[config.mk]
export PLATFORM = ihp-sg13g2
export DESIGN_NAME = debounce_scan_scheduler_flat
export DESIGN_NICKNAME = d
export VERILOG_FILES = /design/src/rtl/debounce_pkg.sv /design/src/rtl/debounce_scan_scheduler_if.sv /design/src/rtl/debounce_tick_gen.sv /design/src/rtl/debounce_scan_scheduler.sv /design/src/flat_wrapper.sv
export SDC_FILE = /design/constraint.sdc
export NUM_CORES = 1
export LEC_CHECK = 0
export ABC_AREA = 1
export BUFFER_PORTS_ARGS = -buffer_cell sg13g2_buf_2
export CAP_MARGIN = 20
export CELL_PAD_IN_SITES_DETAIL_PLACEMENT = 1
export CELL_PAD_IN_SITES_GLOBAL_PLACEMENT = 2
export CORE_MARGIN = 20
export CORE_UTILIZATION = 40
export DETAILED_ROUTE_END_ITERATION = 16
export GPL_TIMING_DRIVEN = 0
export PLACE_DENSITY_LB_ADDON = 0.1
export SLEW_MARGIN = 15
export SYNTH_ARGS = -nofsm -noshare
export SYNTH_HDL_FRONTEND = slang
export SYNTH_SLANG_ARGS = --single-unit
[constraint.sdc]
create_clock -name clk -period 3.3 [get_ports clk]
set_clock_uncertainty 0.2 [all_clocks]
set_input_delay 0.33 -clock clk [delete_from_list [all_inputs] [get_ports clk]]
set_output_delay 0.33 -clock clk [all_outputs]
set_load 0.02 [all_outputs]
[src/rtl/debounce_pkg.sv]
// Shared debounce types and helpers: FSM state encoding and a minimum-one clog2.
// Imported by the scan scheduler and the single-channel debouncers.
package debounce_pkg;

  typedef enum logic {
    StIdle = 1'b0,
    StScan = 1'b1
  } state_e;

  localparam state_e ST_IDLE = StIdle;
  localparam state_e ST_SCAN = StScan;

  // Counter width that is never zero, so a 1-value range still gets a 1-bit register.
  function automatic int unsigned clog2_min1(input int unsigned v);
    return (v <= 2) ? 1 : $clog2(v);
  endfunction

endpackage

[src/rtl/debounce_scan_scheduler_if.sv]
// Pin-side bundle of the scan debouncer; pulse signals exist only with DEBOUNCE_EDGE_EN.
// master = debouncer side, slave = consumer side.
interface debounce_scan_scheduler_if #(
  parameter int unsigned N_CH = 4
);

  logic [N_CH-1:0] noisy_in;
  logic [N_CH-1:0] db_out;
  logic            busy;
`ifdef DEBOUNCE_EDGE_EN
  logic [N_CH-1:0] rise_pulse;
  logic [N_CH-1:0] fall_pulse;

  modport master (input noisy_in, output db_out, output busy,
                  output rise_pulse, output fall_pulse);
  modport slave  (output noisy_in, input db_out, input busy,
                  input rise_pulse, input fall_pulse);
`else
  modport master (input noisy_in, output db_out, output busy);
  modport slave  (output noisy_in, input db_out, input busy);
`endif

endinterface

[src/rtl/debounce_tick_gen.sv]
// Free-running prescaler: counts 0..TICK_DIV-1 and asserts tick_o for one cycle at the top.
module debounce_tick_gen
  import debounce_pkg::*;
#(
  parameter int unsigned TICK_DIV = 100_000
) (
  input  logic clk,
  input  logic reset,
  output logic tick_o
);

  localparam int unsigned CntW = clog2_min1(TICK_DIV);

  logic [CntW-1:0] cnt_q, cnt_d;

  always_comb begin
    tick_o = (cnt_q == CntW'(TICK_DIV - 1));
    cnt_d  = tick_o ? '0 : cnt_q + 1'b1;
  end

  always_ff @(posedge clk) begin
    if (reset) begin
      cnt_q <= '0;
    end else begin
      cnt_q <= cnt_d;
    end
  end

endmodule

[src/rtl/debounce_scan_scheduler.sv]
// Time-shared early-acceptance debouncer: one lockout/compare datapath walks all channels
// once per scan tick. DEBOUNCE_EDGE_EN adds registered rise/fall pulses.
module debounce_scan_scheduler
  import debounce_pkg::*;
#(
  parameter int unsigned N_CH       = 4,
  parameter int unsigned TICK_DIV   = 100_000,
  parameter int unsigned LOCK_TICKS = 20
) (
  input  logic                        clk,
  input  logic                        reset,
  debounce_scan_scheduler_if.master   bus
);

  localparam int unsigned LockW = clog2_min1(LOCK_TICKS + 1);
  localparam int unsigned PtrW  = clog2_min1(N_CH);

  logic                  tick;
  logic [N_CH-1:0]       sync1_q, sync2_q;
  logic [N_CH-1:0]       db_q, db_d;
  state_e                state_q, state_d;
  logic [PtrW-1:0]       ptr_q, ptr_d;
  logic [LockW-1:0]      lock_q [N_CH];
  logic [LockW-1:0]      lock_d [N_CH];
`ifdef DEBOUNCE_EDGE_EN
  logic [N_CH-1:0]       rise_q, rise_d, fall_q, fall_d;
`endif

  debounce_tick_gen #(
    .TICK_DIV (TICK_DIV)
  ) u_tick_gen (
    .clk    (clk),
    .reset  (reset),
    .tick_o (tick)
  );

  always_comb begin
    state_d = state_q;
    ptr_d   = ptr_q;
    db_d    = db_q;
    lock_d  = lock_q;
`ifdef DEBOUNCE_EDGE_EN
    rise_d  = '0;
    fall_d  = '0;
`endif
    unique case (state_q)
      StIdle: begin
        if (tick) begin
          state_d = StScan;
          ptr_d   = '0;
        end
      end
      StScan: begin
        if (ptr_q == PtrW'(N_CH - 1)) begin
          state_d = StIdle;
          ptr_d   = '0;
        end else begin
          ptr_d = ptr_q + 1'b1;
        end
        // Only the slot owner is touched; a locked channel just burns one scan of lockout.
        for (int k = 0; k < N_CH; k++) begin
          if (ptr_q == PtrW'(k)) begin
            if (lock_q[k] != '0) begin
              lock_d[k] = lock_q[k] - 1'b1;
            end else if (sync2_q[k] != db_q[k]) begin
              db_d[k]   = sync2_q[k];
              lock_d[k] = LockW'(LOCK_TICKS);
`ifdef DEBOUNCE_EDGE_EN
              rise_d[k] = sync2_q[k];
              fall_d[k] = ~sync2_q[k];
`endif
            end
          end
        end
      end
    endcase
  end

  always_ff @(posedge clk) begin
    if (reset) begin
      sync1_q <= '0;
      sync2_q <= '0;
      db_q    <= '0;
      state_q <= StIdle;
      ptr_q   <= '0;
      lock_q  <= '{default: '0};
`ifdef DEBOUNCE_EDGE_EN
      rise_q  <= '0;
      fall_q  <= '0;
`endif
    end else begin
      sync1_q <= bus.noisy_in;
      sync2_q <= sync1_q;
      db_q    <= db_d;
      state_q <= state_d;
      ptr_q   <= ptr_d;
      lock_q  <= lock_d;
`ifdef DEBOUNCE_EDGE_EN
      rise_q  <= rise_d;
      fall_q  <= fall_d;
`endif
    end
  end

  assign bus.db_out = db_q;
  assign bus.busy   = (state_q == StScan);
`ifdef DEBOUNCE_EDGE_EN
  assign bus.rise_pulse = rise_q;
  assign bus.fall_pulse = fall_q;
`endif

endmodule
[src/flat_wrapper.sv]
// flat-port wrapper written by rule: the top's interface ports become plain ports
module debounce_scan_scheduler_flat import debounce_pkg::*;
#(
  parameter int unsigned N_CH       = 4,
  parameter int unsigned TICK_DIV   = 100_000,
  parameter int unsigned LOCK_TICKS = 20
)
  (clk, reset, bus_noisy_in, bus_db_out, bus_busy);
  debounce_scan_scheduler_if #(.N_CH(N_CH)) bus_i ();
  input  logic clk;
  input  logic reset;
  input wire logic [$bits(bus_i.noisy_in)-1:0] bus_noisy_in;
  output wire logic [$bits(bus_i.db_out)-1:0] bus_db_out;
  output wire logic [$bits(bus_i.busy)-1:0] bus_busy;
  assign bus_i.noisy_in = bus_noisy_in;
  assign bus_db_out = bus_i.db_out;
  assign bus_busy = bus_i.busy;
  debounce_scan_scheduler #(.N_CH(N_CH), .TICK_DIV(TICK_DIV), .LOCK_TICKS(LOCK_TICKS)) u_core (.clk(clk), .reset(reset), .bus(bus_i));
endmodule
==> results of run 1 <==
[power by group through the flow]
stage	clock [mW]	sequential, mW	combinational [mW]
floorplan	0	0.870	0.0161
global placement	0	0.870	0.0218
detailed placement	0	0.870	0.0233
CTS	0.254	0.857	0.0233
global route	0.274	0.856	0.0276
finish	0.237	0.858	0.0233
[worst max-delay path: stages (launching register included)]
cell,delay (ps)
dfrbpq_1,220
nand2_2,80
nor3_2,160
nand4_1,230
nor3_2,180
nand4_1,220
nor3_2,190
nand2_2,90
nand2b_2,40
nor2b_2,90
[per-layer routing]
layer	track usage [%]	share of wire, %
Metal4	0	0.31
Metal5	0	0
Metal3	7.51	45
Metal2	11.4	55
[cells in the mapped netlist]
master	instances	area, sq um
nor2_1	41	298
a21oi_1	18	163
nand2_1	27	196
nand2b_2	1	14.5
a22oi_1	4	43.4
nor2b_2	1	12.7
nand4_1	7	76.2
dfrbpq_1	52	2550
tiehi	1	7.26
nor2b_1	11	99.8
o21ai_1	9	81.6
nor3_2	3	49.0
nand2_2	2	21.8
nor4_1	3	32.7
nand3_1	12	109
nor3_1	24	218
inv_1	44	240
xnor2_1	4	58.1
and3_1	1	12.7
xor2_1	4	58.1
buf_1	5	36.3
[path summary, 6_finish.rpt]
path | start | to | slack [ps]
max reg2reg | u_core.u_tick_gen.cnt_q[0]$_SDFF_PP0_ | u_core.u_tick_gen.cnt_q[16]$_SDFF_PP0_ | 1500
max | u_core.u_tick_gen.cnt_q[0]$_SDFF_PP0_ | u_core.u_tick_gen.cnt_q[16]$_SDFF_PP0_ | 1500
min | bus_noisy_in[2] | u_core.sync1_q[2]$_SDFF_PP0_ | 50
min reg2reg | u_core.sync1_q[2]$_SDFF_PP0_ | u_core.sync2_q[2]$_SDFF_PP0_ | 70
[cells by family after synthesis]
family	count (synthesis)
compound gates	31
simple gates	133
buf+inv	49
xor+xnor	8
other cells	1
flops	52
[sequential cells by signal, indices dropped and copies added, names as in the netlist]
name / cells
u_core.u_tick_gen.cnt_q: 17
u_core.bus.db_out: 4
u_core.bus.busy: 1
u_core.lock_q: 20
u_core.sync2_q: 4
u_core.sync1_q: 4
u_core.ptr_q: 2
[placed cells by master (no fill, tap or decap), types with 11 or more instances in the layout]
master and n:
a21oi_1 18, nor2_1 41, nand3_1 12, nor3_1 24, nand2_1 27, inv_1 48
nor2b_1 11, dfrbpq_1 52, tiehi 52
[final cells by class]
type	instances	area (sq um)
fillers	721	5230
clock buffers	9	131
clock inverters	4	21.8
plain buffers	5	36.3
inverters	44	240
multi-input cells	172	1540
flip-flops and latches	52	2550
repair buffers	13	111
tie cells	52	377
[stage by stage]
step	total power [mW]	hold WS [ps]	setup slack (ps)
after floorplan	0.886	46.4	1780
after global placement	0.892	52.6	1500
after detailed placement	0.893	56.5	1510
after CTS	1.13	31.5	1500
after global routing	1.16	13.1	1320
final	1.12	45.2	1500
==> metrics.yaml, run 1 <==
power:
  p_switching_uw: 152
  pwr-share-clk_pct: 21.2
  pwr-share-comb_pct: 2.1
  p_leak_nw: 310
  internal-power_uw: 967
  powerDensity_mw_per_mm2: 223
  swShare_pct: 13.5
  p_seq_share_pct: 76.7
  ir_drop_v: 0.00229
flow_run:
  max_cap_viol_count: 0
grt:
  grt_pass1_wl_mm: 11.1
  overflow: 0
  grt.total_usage_pct: 4.62
  grt_max_degree: 9
  grt_pass1_vias: 1982
  antenna_found_initial: 0
critical_path:
  endpoint_kind: "register"
  critical_path_class: "register to register"
  worstSetupStartpointType: "register"
  critical_path_peak_fanout: 5
  rr_worst_depth: 9
  cp.required_ps: 3220
  critical_path_arrival_ps: 1720
timing:
  maxSlewViolCount: 0
  timing.fmax_mhz: 555
  post-route-period-util_pct: 54.6
  finalHoldViolCount: 0
  drv_fanout: 0
  setup_viol: 0
  rsz0062_at_grt: "no"
  maxSlewHeadroom_pct: 89.0
  worst_pin_slew_ps: 276
  period_minus_slack_ps: 1800
  finalSetupTns_ps: 0
min_path:
  hold_class: "primary input to register"
  holdPathStages: 2
synth:
  synth-simple-area-share_pct: 26.0
  synth_mux_area_share_pct: 0
  synth_compound_area_share_pct: 6.59
  yosysSeqAreaShare_pct: 58.2
  synth_comb_area_leader: "simple AND/OR/NAND/NOR gates"
  netlist_area_sq_mm: 0.00437
  synthCells: 274
  synth_xor_xnor_area_share_pct: 2.65
  ys_ff_latch: 52
  syn_avg_cell_area_sq_um: 16.0
  yosys.cell_types.count: 21
  yosys_warnings: 1
final_layout:
  fin_nets: 355
  utilization_pct: 48.9
  area_delta_synth_final_pct: 14.5
  final_area_sq_mm: 0.00501
  stdcell_count: 351
  drive_gt1_share_pct: 7.12
  diodes: 0
clocking:
  cts_hold_buf: 0
  cts_root_buf: "buf_4"
  clk_pin_slew_ps: 50
  clockBufferDepth: 2
  cts_setup_buffers: 0
  cts_made_buffers: 9
  htree_levels: 3
  cts_repair_resize_count: 0
  clk-insertion-delay-late_ps: 230
  clock_sinks: 52
  cts_tree: "done"
drt:
  routed_via_density: 5.12
  vias: 1797
  first_iter_violations: 55
  wl_metal3_mm: 2.95
  metal2_length_mm: 3.57
  post-route-drc-count: 0
  wl_metal4_um: 20
  dr.pass1.iters: 4
  ant_nets: 0
  wire_per_inst_um: 18.6
  drt_wl_total_mm: 6.54
die:
  ioPinCount: 11
  num_rows: 26
  die_h_um: 145
  die-area_sq_mm: 0.0209
  core-area_sq_mm: 0.0102
  die-width_um: 145
  initial_utilization_pct: 42.7
  tap_cells: 0
placed_design:
  io_buffers: 9
  placed_area_sq_mm: 0.00486
  place_hpwl_mm: 4.98
  gp_congestion: 0.488
  place_inst: 338
run_status:
  outcome: "complete, no violations"
(Power assumes the default switching activity.)
==> inputs of run 2 (changes only) <==
--- a/config.mk
+++ b/config.mk
@@ -11,7 +11,7 @@
 export CELL_PAD_IN_SITES_DETAIL_PLACEMENT = 1
 export CELL_PAD_IN_SITES_GLOBAL_PLACEMENT = 2
 export CORE_MARGIN = 20
-export CORE_UTILIZATION = 40
+export CORE_UTILIZATION = 36
 export DETAILED_ROUTE_END_ITERATION = 16
 export GPL_TIMING_DRIVEN = 0
 export PLACE_DENSITY_LB_ADDON = 0.1
==> constraint.sdc (replaced) <==
create_clock -name clk -period 1.6 [get_ports clk]
set_clock_uncertainty 0.2 [all_clocks]
set_input_delay 0.16 -clock clk [delete_from_list [all_inputs] [get_ports clk]]
set_output_delay 0.16 -clock clk [all_outputs]
set_load 0.02 [all_outputs]
==> run 2 against run 1 <==
Compared with the run above:
- the flow now finishes with violations (negative hold slack)
- utilization decreased by 3.9 points
- register-to-register slack lost 1400 ps
- combinational power rose to 2.5 times the previous value
- wire length is 6.9% higher
- worst hold slack worse by 51 ps
- global-route usage grew 0.063 points
- setup slack got worse by 1400 ps
==> metrics.yaml, run 2 (synthesized netlist as in run 1, its figures left out) <==
grt:
  grt_pass1_wl_mm: 11.8  # was 11.1 mm
  grt.total_usage_pct: 4.69  # was 4.62%
  overflow: 0  # unchanged
  grt_pass1_vias: 2046  # was 1982
  antenna_found_initial: 0  # unchanged
  grt_max_degree: 9  # unchanged
die:
  die-area_sq_mm: 0.0226  # was 0.0209 sq mm
  core-area_sq_mm: 0.0116  # was 0.0102 sq mm
  die_h_um: 150  # was 145 um
  num_rows: 28  # was 26
  die-width_um: 150  # was 145 um
  tap_cells: 0  # unchanged
  ioPinCount: 11  # unchanged
  initial_utilization_pct: 37.6  # was 42.7%
drt:
  vias: 1860  # was 1797
  ant_nets: 0  # unchanged
  drt_wl_total_mm: 6.99  # was 6.54 mm
  routed_via_density: 5.01  # was 5.12
  first_iter_violations: 71  # was 55
  dr.pass1.iters: 4  # unchanged
  post-route-drc-count: 0  # unchanged
  wire_per_inst_um: 18.8  # was 18.6 um
critical_path:
  endpoint_kind: "register"  # unchanged
  critical_path_peak_fanout: 4  # was 5
  cp.required_ps: 1520  # was 3220 ps
  r2r_start: "u_core.u_tick_gen.cnt_q[1]$_SDFF_PP0_"  # was u_core.u_tick_gen.cnt_q[0]$_SDFF_PP0_
  critical_path_arrival_ps: 1460  # was 1720 ps
  worstSetupStartpointType: "register"  # unchanged
  critical_path_class: "register to register"  # unchanged
  crit_start: "u_core.u_tick_gen.cnt_q[1]$_SDFF_PP0_"  # was u_core.u_tick_gen.cnt_q[0]$_SDFF_PP0_
placed_design:
  place_ws_ps: -188  # was 1510 ps
  place_hpwl_mm: 5.19  # was 4.98 mm
  gp_congestion: 0.481  # was 0.488
  io_buffers: 9  # unchanged
  placed_area_sq_mm: 0.00486  # unchanged
timing:
  worst_slack_ps: 57.2  # was 1500 ps
  period_minus_slack_ps: 1540  # was 1800 ps
  timing.fmax_mhz: 648  # was 555 MHz
  rsz0062_at_grt: "yes"  # was no
  hold_ws_ps: -5.94  # was 45.2 ps
  drv_fanout: 0  # unchanged
  worst_pin_slew_ps: 254  # was 276 ps
  maxSlewHeadroom_pct: 89.9  # was 89.0%
  finalHoldViolCount: 1  # was 0
  maxSlewViolCount: 0  # unchanged
  post-route-period-util_pct: 96.4  # was 54.6%
  setup_viol: 0  # unchanged
clocking:
  htree_levels: 3  # unchanged
  clk_pin_slew_ps: 50  # about the same
  clockBufferDepth: 2  # unchanged
  clk-insertion-delay-late_ps: 240  # was 230 ps
  cts_tree: "done"  # unchanged
  clock_sinks: 52  # unchanged
  cts_made_buffers: 9  # unchanged
  cts_root_buf: "buf_4"  # unchanged
final_layout:
  fin_nets: 375  # was 355
  reg_top3: "u_core.lock_q: 20 flops, u_core.u_tick_gen.cnt_q: 17 flops"  # unchanged
  largest_register_ff_count: 20  # unchanged
  final_area_sq_mm: 0.00524  # was 0.00501 sq mm
  utilization_pct: 45.0  # was 48.9%
  diodes: 0  # unchanged
  final_common_cell: "tiehi"
  largest_register: "u_core.lock_q"  # unchanged
  final_cell_mix: "tiehi (52), dfrbpq_1 (49), inv_1 (47), nor2_1 (38), nand2_1 (27)"  # was dfrbpq_1 (52), tiehi (52), inv_1 (48), nor2_1 (41), nand2_1 (27)
  area_delta_synth_final_pct: 19.7  # was 14.5%
  fillCellCount: 828  # was 721
  drive_gt1_share_pct: 9.97  # was 7.12%
power:
  powerDensity_mw_per_mm2: 446  # was 223 mW/mm^2
  ir_drop_v: 0.00368  # was 0.00229 V
  power_mw: 2.33  # was 1.12 mW
  p_leak_nw: 381  # was 310 nW
run_status:
  violations: "negative hold slack"
  outcome: "complete, but fails checks"  # was complete, no violations
flow_run:
  max_cap_viol_count: 0  # unchanged
min_path:
  hold_start: "reset"  # was bus_noisy_in[2]
  hold_class: "primary input to register"  # unchanged
run 2: changes by cell type in the layout (fill, tap and decap cells not counted), sizes merged:
cell,delta
dlygate4sd3,+4
buf,+16
run 2: critical path, cell delays in order (launching register included):
cell,delay [ps]
dfrbpq_2,200
nand2_2,60
nor3_2,100
nand4_1,140
buf_1,110
nor3_2,80
nand4_1,160
nor3_2,170
nand2_2,80
nand2b_2,40
nor2b_2,90
run 2: layout make-up:
class / count / area (sq um) / area share, %
flip-flops and latches: 52 / 2550 / 48.8
inverters: 44 / 241 / 4.61
plain buffers: 5 / 36.3 / 0.693
tie cells: 52 / 377 / 7.21
multi-input cells: 172 / 1580 / 30.2
clock buffers: 9 / 131 / 2.49
repair buffers: 33 / 296 / 5.65
clock inverters: 4 / 21.8 / 0.416
run 2: path summary, 6_finish.rpt:
| path | to | slack (ps) | depth (start not counted) |
|---|---|---|---|
| setup / recovery | u_core.u_tick_gen.cnt_q[16]$_SDFF_PP0_ | 60 | 10 |
| setup reg to reg | u_core.u_tick_gen.cnt_q[16]$_SDFF_PP0_ | 60 | 10 |
| hold / removal | u_core.u_tick_gen.cnt_q[3]$_SDFF_PP0_ | -6 | 2 |
| hold reg to reg | u_core.sync2_q[3]$_SDFF_PP0_ | 60 | 1 |
run 2: what timing repair did:
item                                    4_1_cts  5_1_grt
gates resized for setup                       3        9
setup buffers                                16        1
pin swaps                                     7        9
endpoints found under the setup margin       13       14
hold buffers                                  4        0
endpoints found under the hold margin         4        0
run 2: power by group:
group          total [mW]  switching, mW  internal, mW
registers            1.77        0.00400          1.77
logic              0.0583         0.0372        0.0210
clock network       0.505          0.290         0.215
total                2.33          0.331          2.00
run 2: per-stage QoR:
step                      hold slack (ps)  cells  TNS (ps)
final                               -5.94    371         0
after global routing                 5.11    371      -610
after CTS                            4.13    371     -36.6
after detailed placement             53.5    338      -526
after global placement               49.3    334      -339
after floorplan                      46.4    325         0
run 2: routing by layer:
| metal | part of all wire [%] | wire [um] | vias up | GRT usage (%) |
|---|---|---|---|---|
| Metal5 | 0 | 0 | - | 0 |
| Metal2 | 53 | 3700 | 788 | 11.4 |
| Metal4 | 0.67 | 47 | 0 | 0 |
| Metal1 | - | - | 1068 | - |
| Metal3 | 46 | 3240 | 4 | 7.78 |
==> inputs of run 3 (changes only) <==
--- a/config.mk
+++ b/config.mk
@@ -11,7 +11,8 @@
 export CELL_PAD_IN_SITES_DETAIL_PLACEMENT = 1
 export CELL_PAD_IN_SITES_GLOBAL_PLACEMENT = 2
 export CORE_MARGIN = 20
-export CORE_UTILIZATION = 36
+export CORE_UTILIZATION = 37
+export CTS_BUF_LIST = sg13g2_buf_4
 export DETAILED_ROUTE_END_ITERATION = 16
 export GPL_TIMING_DRIVEN = 0
 export PLACE_DENSITY_LB_ADDON = 0.1
==> run 3 against run 2 <==
Compared with the run above:
- the flow now finishes without violations
- sequential share of layout area is 0.54 points lower
- clock-buffer cell count stayed put
- non-clock buffer count is 4 higher
- register-to-register slack worse by 30 ps
- total power is 0.28% lower
- sequential power hardly changed
- clock power is 2% lower
- first-iteration DRC count is 15% lower
- global-route usage hardly changed
- combinational power is 5.0% higher
- critical path depth is 1 higher
- critical path type unchanged
- largest cell class unchanged
==> metrics.yaml, run 3 (synthesized netlist as in run 1, its figures left out) <==
die:
  tap_cells: 0  # unchanged
  ioPinCount: 11  # unchanged
  die-width_um: 149  # was 150 um
  core-area_sq_mm: 0.0115  # was 0.0116 sq mm
  initial_utilization_pct: 38.1  # was 37.6%
  num_rows: 28  # unchanged
  die-area_sq_mm: 0.0221  # was 0.0226 sq mm
  die_h_um: 149  # was 150 um
clocking:
  cts_made_buffers: 9  # unchanged
  clockBufferDepth: 2  # unchanged
  clk_pin_slew_ps: 50  # about the same
  cts_root_buf: "buf_4"  # unchanged
  clk-insertion-delay-late_ps: 230  # was 240 ps
  cts_tree: "done"  # unchanged
  clock_sinks: 52  # unchanged
  htree_levels: 3  # unchanged
grt:
  overflow: 0  # unchanged
  grt_pass1_vias: 2032  # was 2046
  grt_pass1_wl_mm: 11.8  # about the same
  grt.total_usage_pct: 4.73  # was 4.69%
  antenna_found_initial: 0  # unchanged
  grt_max_degree: 9  # unchanged
timing:
  setup_viol: 0  # unchanged
  maxSlewHeadroom_pct: 88.9  # was 89.9%
  worst_pin_slew_ps: 278  # was 254 ps
  worst_slack_ps: 26.3  # was 57.2 ps
  timing.fmax_mhz: 635  # was 648 MHz
  drv_fanout: 0  # unchanged
  finalSetupTns_ps: 0  # unchanged
  post-route-period-util_pct: 98.4  # was 96.4%
  rsz0062_at_grt: "yes"  # unchanged
  period_minus_slack_ps: 1570  # was 1540 ps
  maxSlewViolCount: 0  # unchanged
  finalHoldViolCount: 0  # was 1
power:
  power_mw: 2.33  # about the same
  powerDensity_mw_per_mm2: 440  # was 446 mW/mm^2
  ir_drop_v: 0.00445  # was 0.00368 V
  p_leak_nw: 366  # was 381 nW
min_path:
  holdPathStages: 4  # was 2
  hold_class: "primary input to register"  # unchanged
drt:
  routed_via_density: 4.99  # was 5.01
  wire_per_inst_um: 18.9  # was 18.8 um
  post-route-drc-count: 0  # unchanged
  drt_wl_total_mm: 7.09  # was 6.99 mm
  first_iter_violations: 60  # was 71
  vias: 1872  # was 1860
  dr.pass1.iters: 4  # unchanged
  ant_nets: 0  # unchanged
critical_path:
  endpoint_kind: "register"  # unchanged
  cp.required_ps: 1520  # about the same
  rr_worst_depth: 11  # was 10
  critical_path_class: "register to register"  # unchanged
  worstSetupStartpointType: "register"  # unchanged
  critical_path_peak_fanout: 4  # unchanged
  critical_path_arrival_ps: 1490  # was 1460 ps
final_layout:
  final_area_sq_mm: 0.00529  # was 0.00524 sq mm
  final_common_cell: "tiehi"  # unchanged
  seqCellArea_sq_mm: 0.00255  # about the same
  fillCellCount: 837  # was 828
  reg_top3: "u_core.lock_q: 20 flops, u_core.u_tick_gen.cnt_q: 17 flops"  # unchanged
  diodes: 0  # unchanged
  final_cell_mix: "tiehi (52), dfrbpq_1 (50), inv_1 (46), nor2_1 (37), nand2_1 (27)"  # was tiehi (52), dfrbpq_1 (49), inv_1 (47), nor2_1 (38), nand2_1 (27)
  drive_gt1_share_pct: 10.9  # was 9.97%
  area_delta_synth_final_pct: 20.9  # was 19.7%
  multiInputGateArea_sq_mm: 0.00159  # was 0.00158 sq mm
  largest_register_ff_count: 20  # unchanged
  fin_nets: 379  # was 375
  largest_register: "u_core.lock_q"  # unchanged
placed_design:
  place_hpwl_mm: 5.24  # was 5.19 mm
  placed_area_sq_mm: 0.00486  # unchanged
  place_ws_ps: -213  # was -188 ps
  io_buffers: 9  # unchanged
  gp_congestion: 0.473  # was 0.481
run_status:
  outcome: "complete, no violations"  # was complete, but fails checks
flow_run:
  max_cap_viol_count: 0  # unchanged
-- run 3: area by class of cell --
class,instances,area share (%)
flip-flops and latches,52,48.2
plain buffers,5,0.720
inverters,44,4.60
tie cells,52,7.13
clock inverters,4,0.412
multi-input cells,172,30.0
repair buffers,37,6.45
clock buffers,9,2.47
-- run 3: layer usage --
| layer | GRT usage (%) | vias to the layer above | wire, um |
|---|---|---|---|
| Metal5 | 0 | - | 0 |
| Metal4 | 0 | 0 | 36 |
| Metal3 | 7.14 | 7 | 2960 |
| Metal2 | 12.4 | 788 | 4100 |
| Metal1 | - | 1077 | - |
-- run 3: repair_timing --
| item | CTS | global route |
|---|---|---|
| endpoints found under the hold margin | 7 | 0 |
| setup buffers | 15 | 7 |
| pin swaps | 7 | 11 |
| endpoints found under the setup margin | 13 | 19 |
| hold buffers | 5 | 0 |
| resized for setup | 4 | 12 |
-- run 3: per-stage QoR --
| step | utilization, % | std cells | hold slack [ps] |
|---|---|---|---|
| global placement | 42.0 | 334 | 50.2 |
| detailed placement | 42.3 | 338 | 52.0 |
| CTS | 45.3 | 370 | 51.8 |
| global route | 46.1 | 375 | 66.2 |
| finish | 46.1 | 375 | 45.4 |
| floorplan | - | 325 | 46.4 |
-- run 3: worst paths after layout --
kind / slack (ps) / from / endpoint
worst min-delay path: 50 / reset / u_core.u_tick_gen.cnt_q[15]$_SDFF_PP0_
worst max-delay path: 30 / u_core.u_tick_gen.cnt_q[0]$_SDFF_PP0_ / u_core.u_tick_gen.cnt_q[16]$_SDFF_PP0_
worst min register to register: 60 / u_core.sync1_q[2]$_SDFF_PP0_ / u_core.sync2_q[2]$_SDFF_PP0_
worst max register to register: 30 / u_core.u_tick_gen.cnt_q[0]$_SDFF_PP0_ / u_core.u_tick_gen.cnt_q[16]$_SDFF_PP0_
-- run 3: critical path: stages, from the launching register on --
cell and delay, ps:
dfrbpq_2 200, nand2_2 60, nor3_2 100, nand4_1 140
buf_1 110, nor3_2 80, nand4_1 100, buf_2 110
nor3_2 150, nand2_2 90, nand2b_2 30, nor2b_2 90
-- run 3: report_power, final --
part           internal (mW)  switching [mW]
clock network          0.215           0.280
registers               1.77         0.00413
logic                 0.0232          0.0380
total                   2.00           0.322
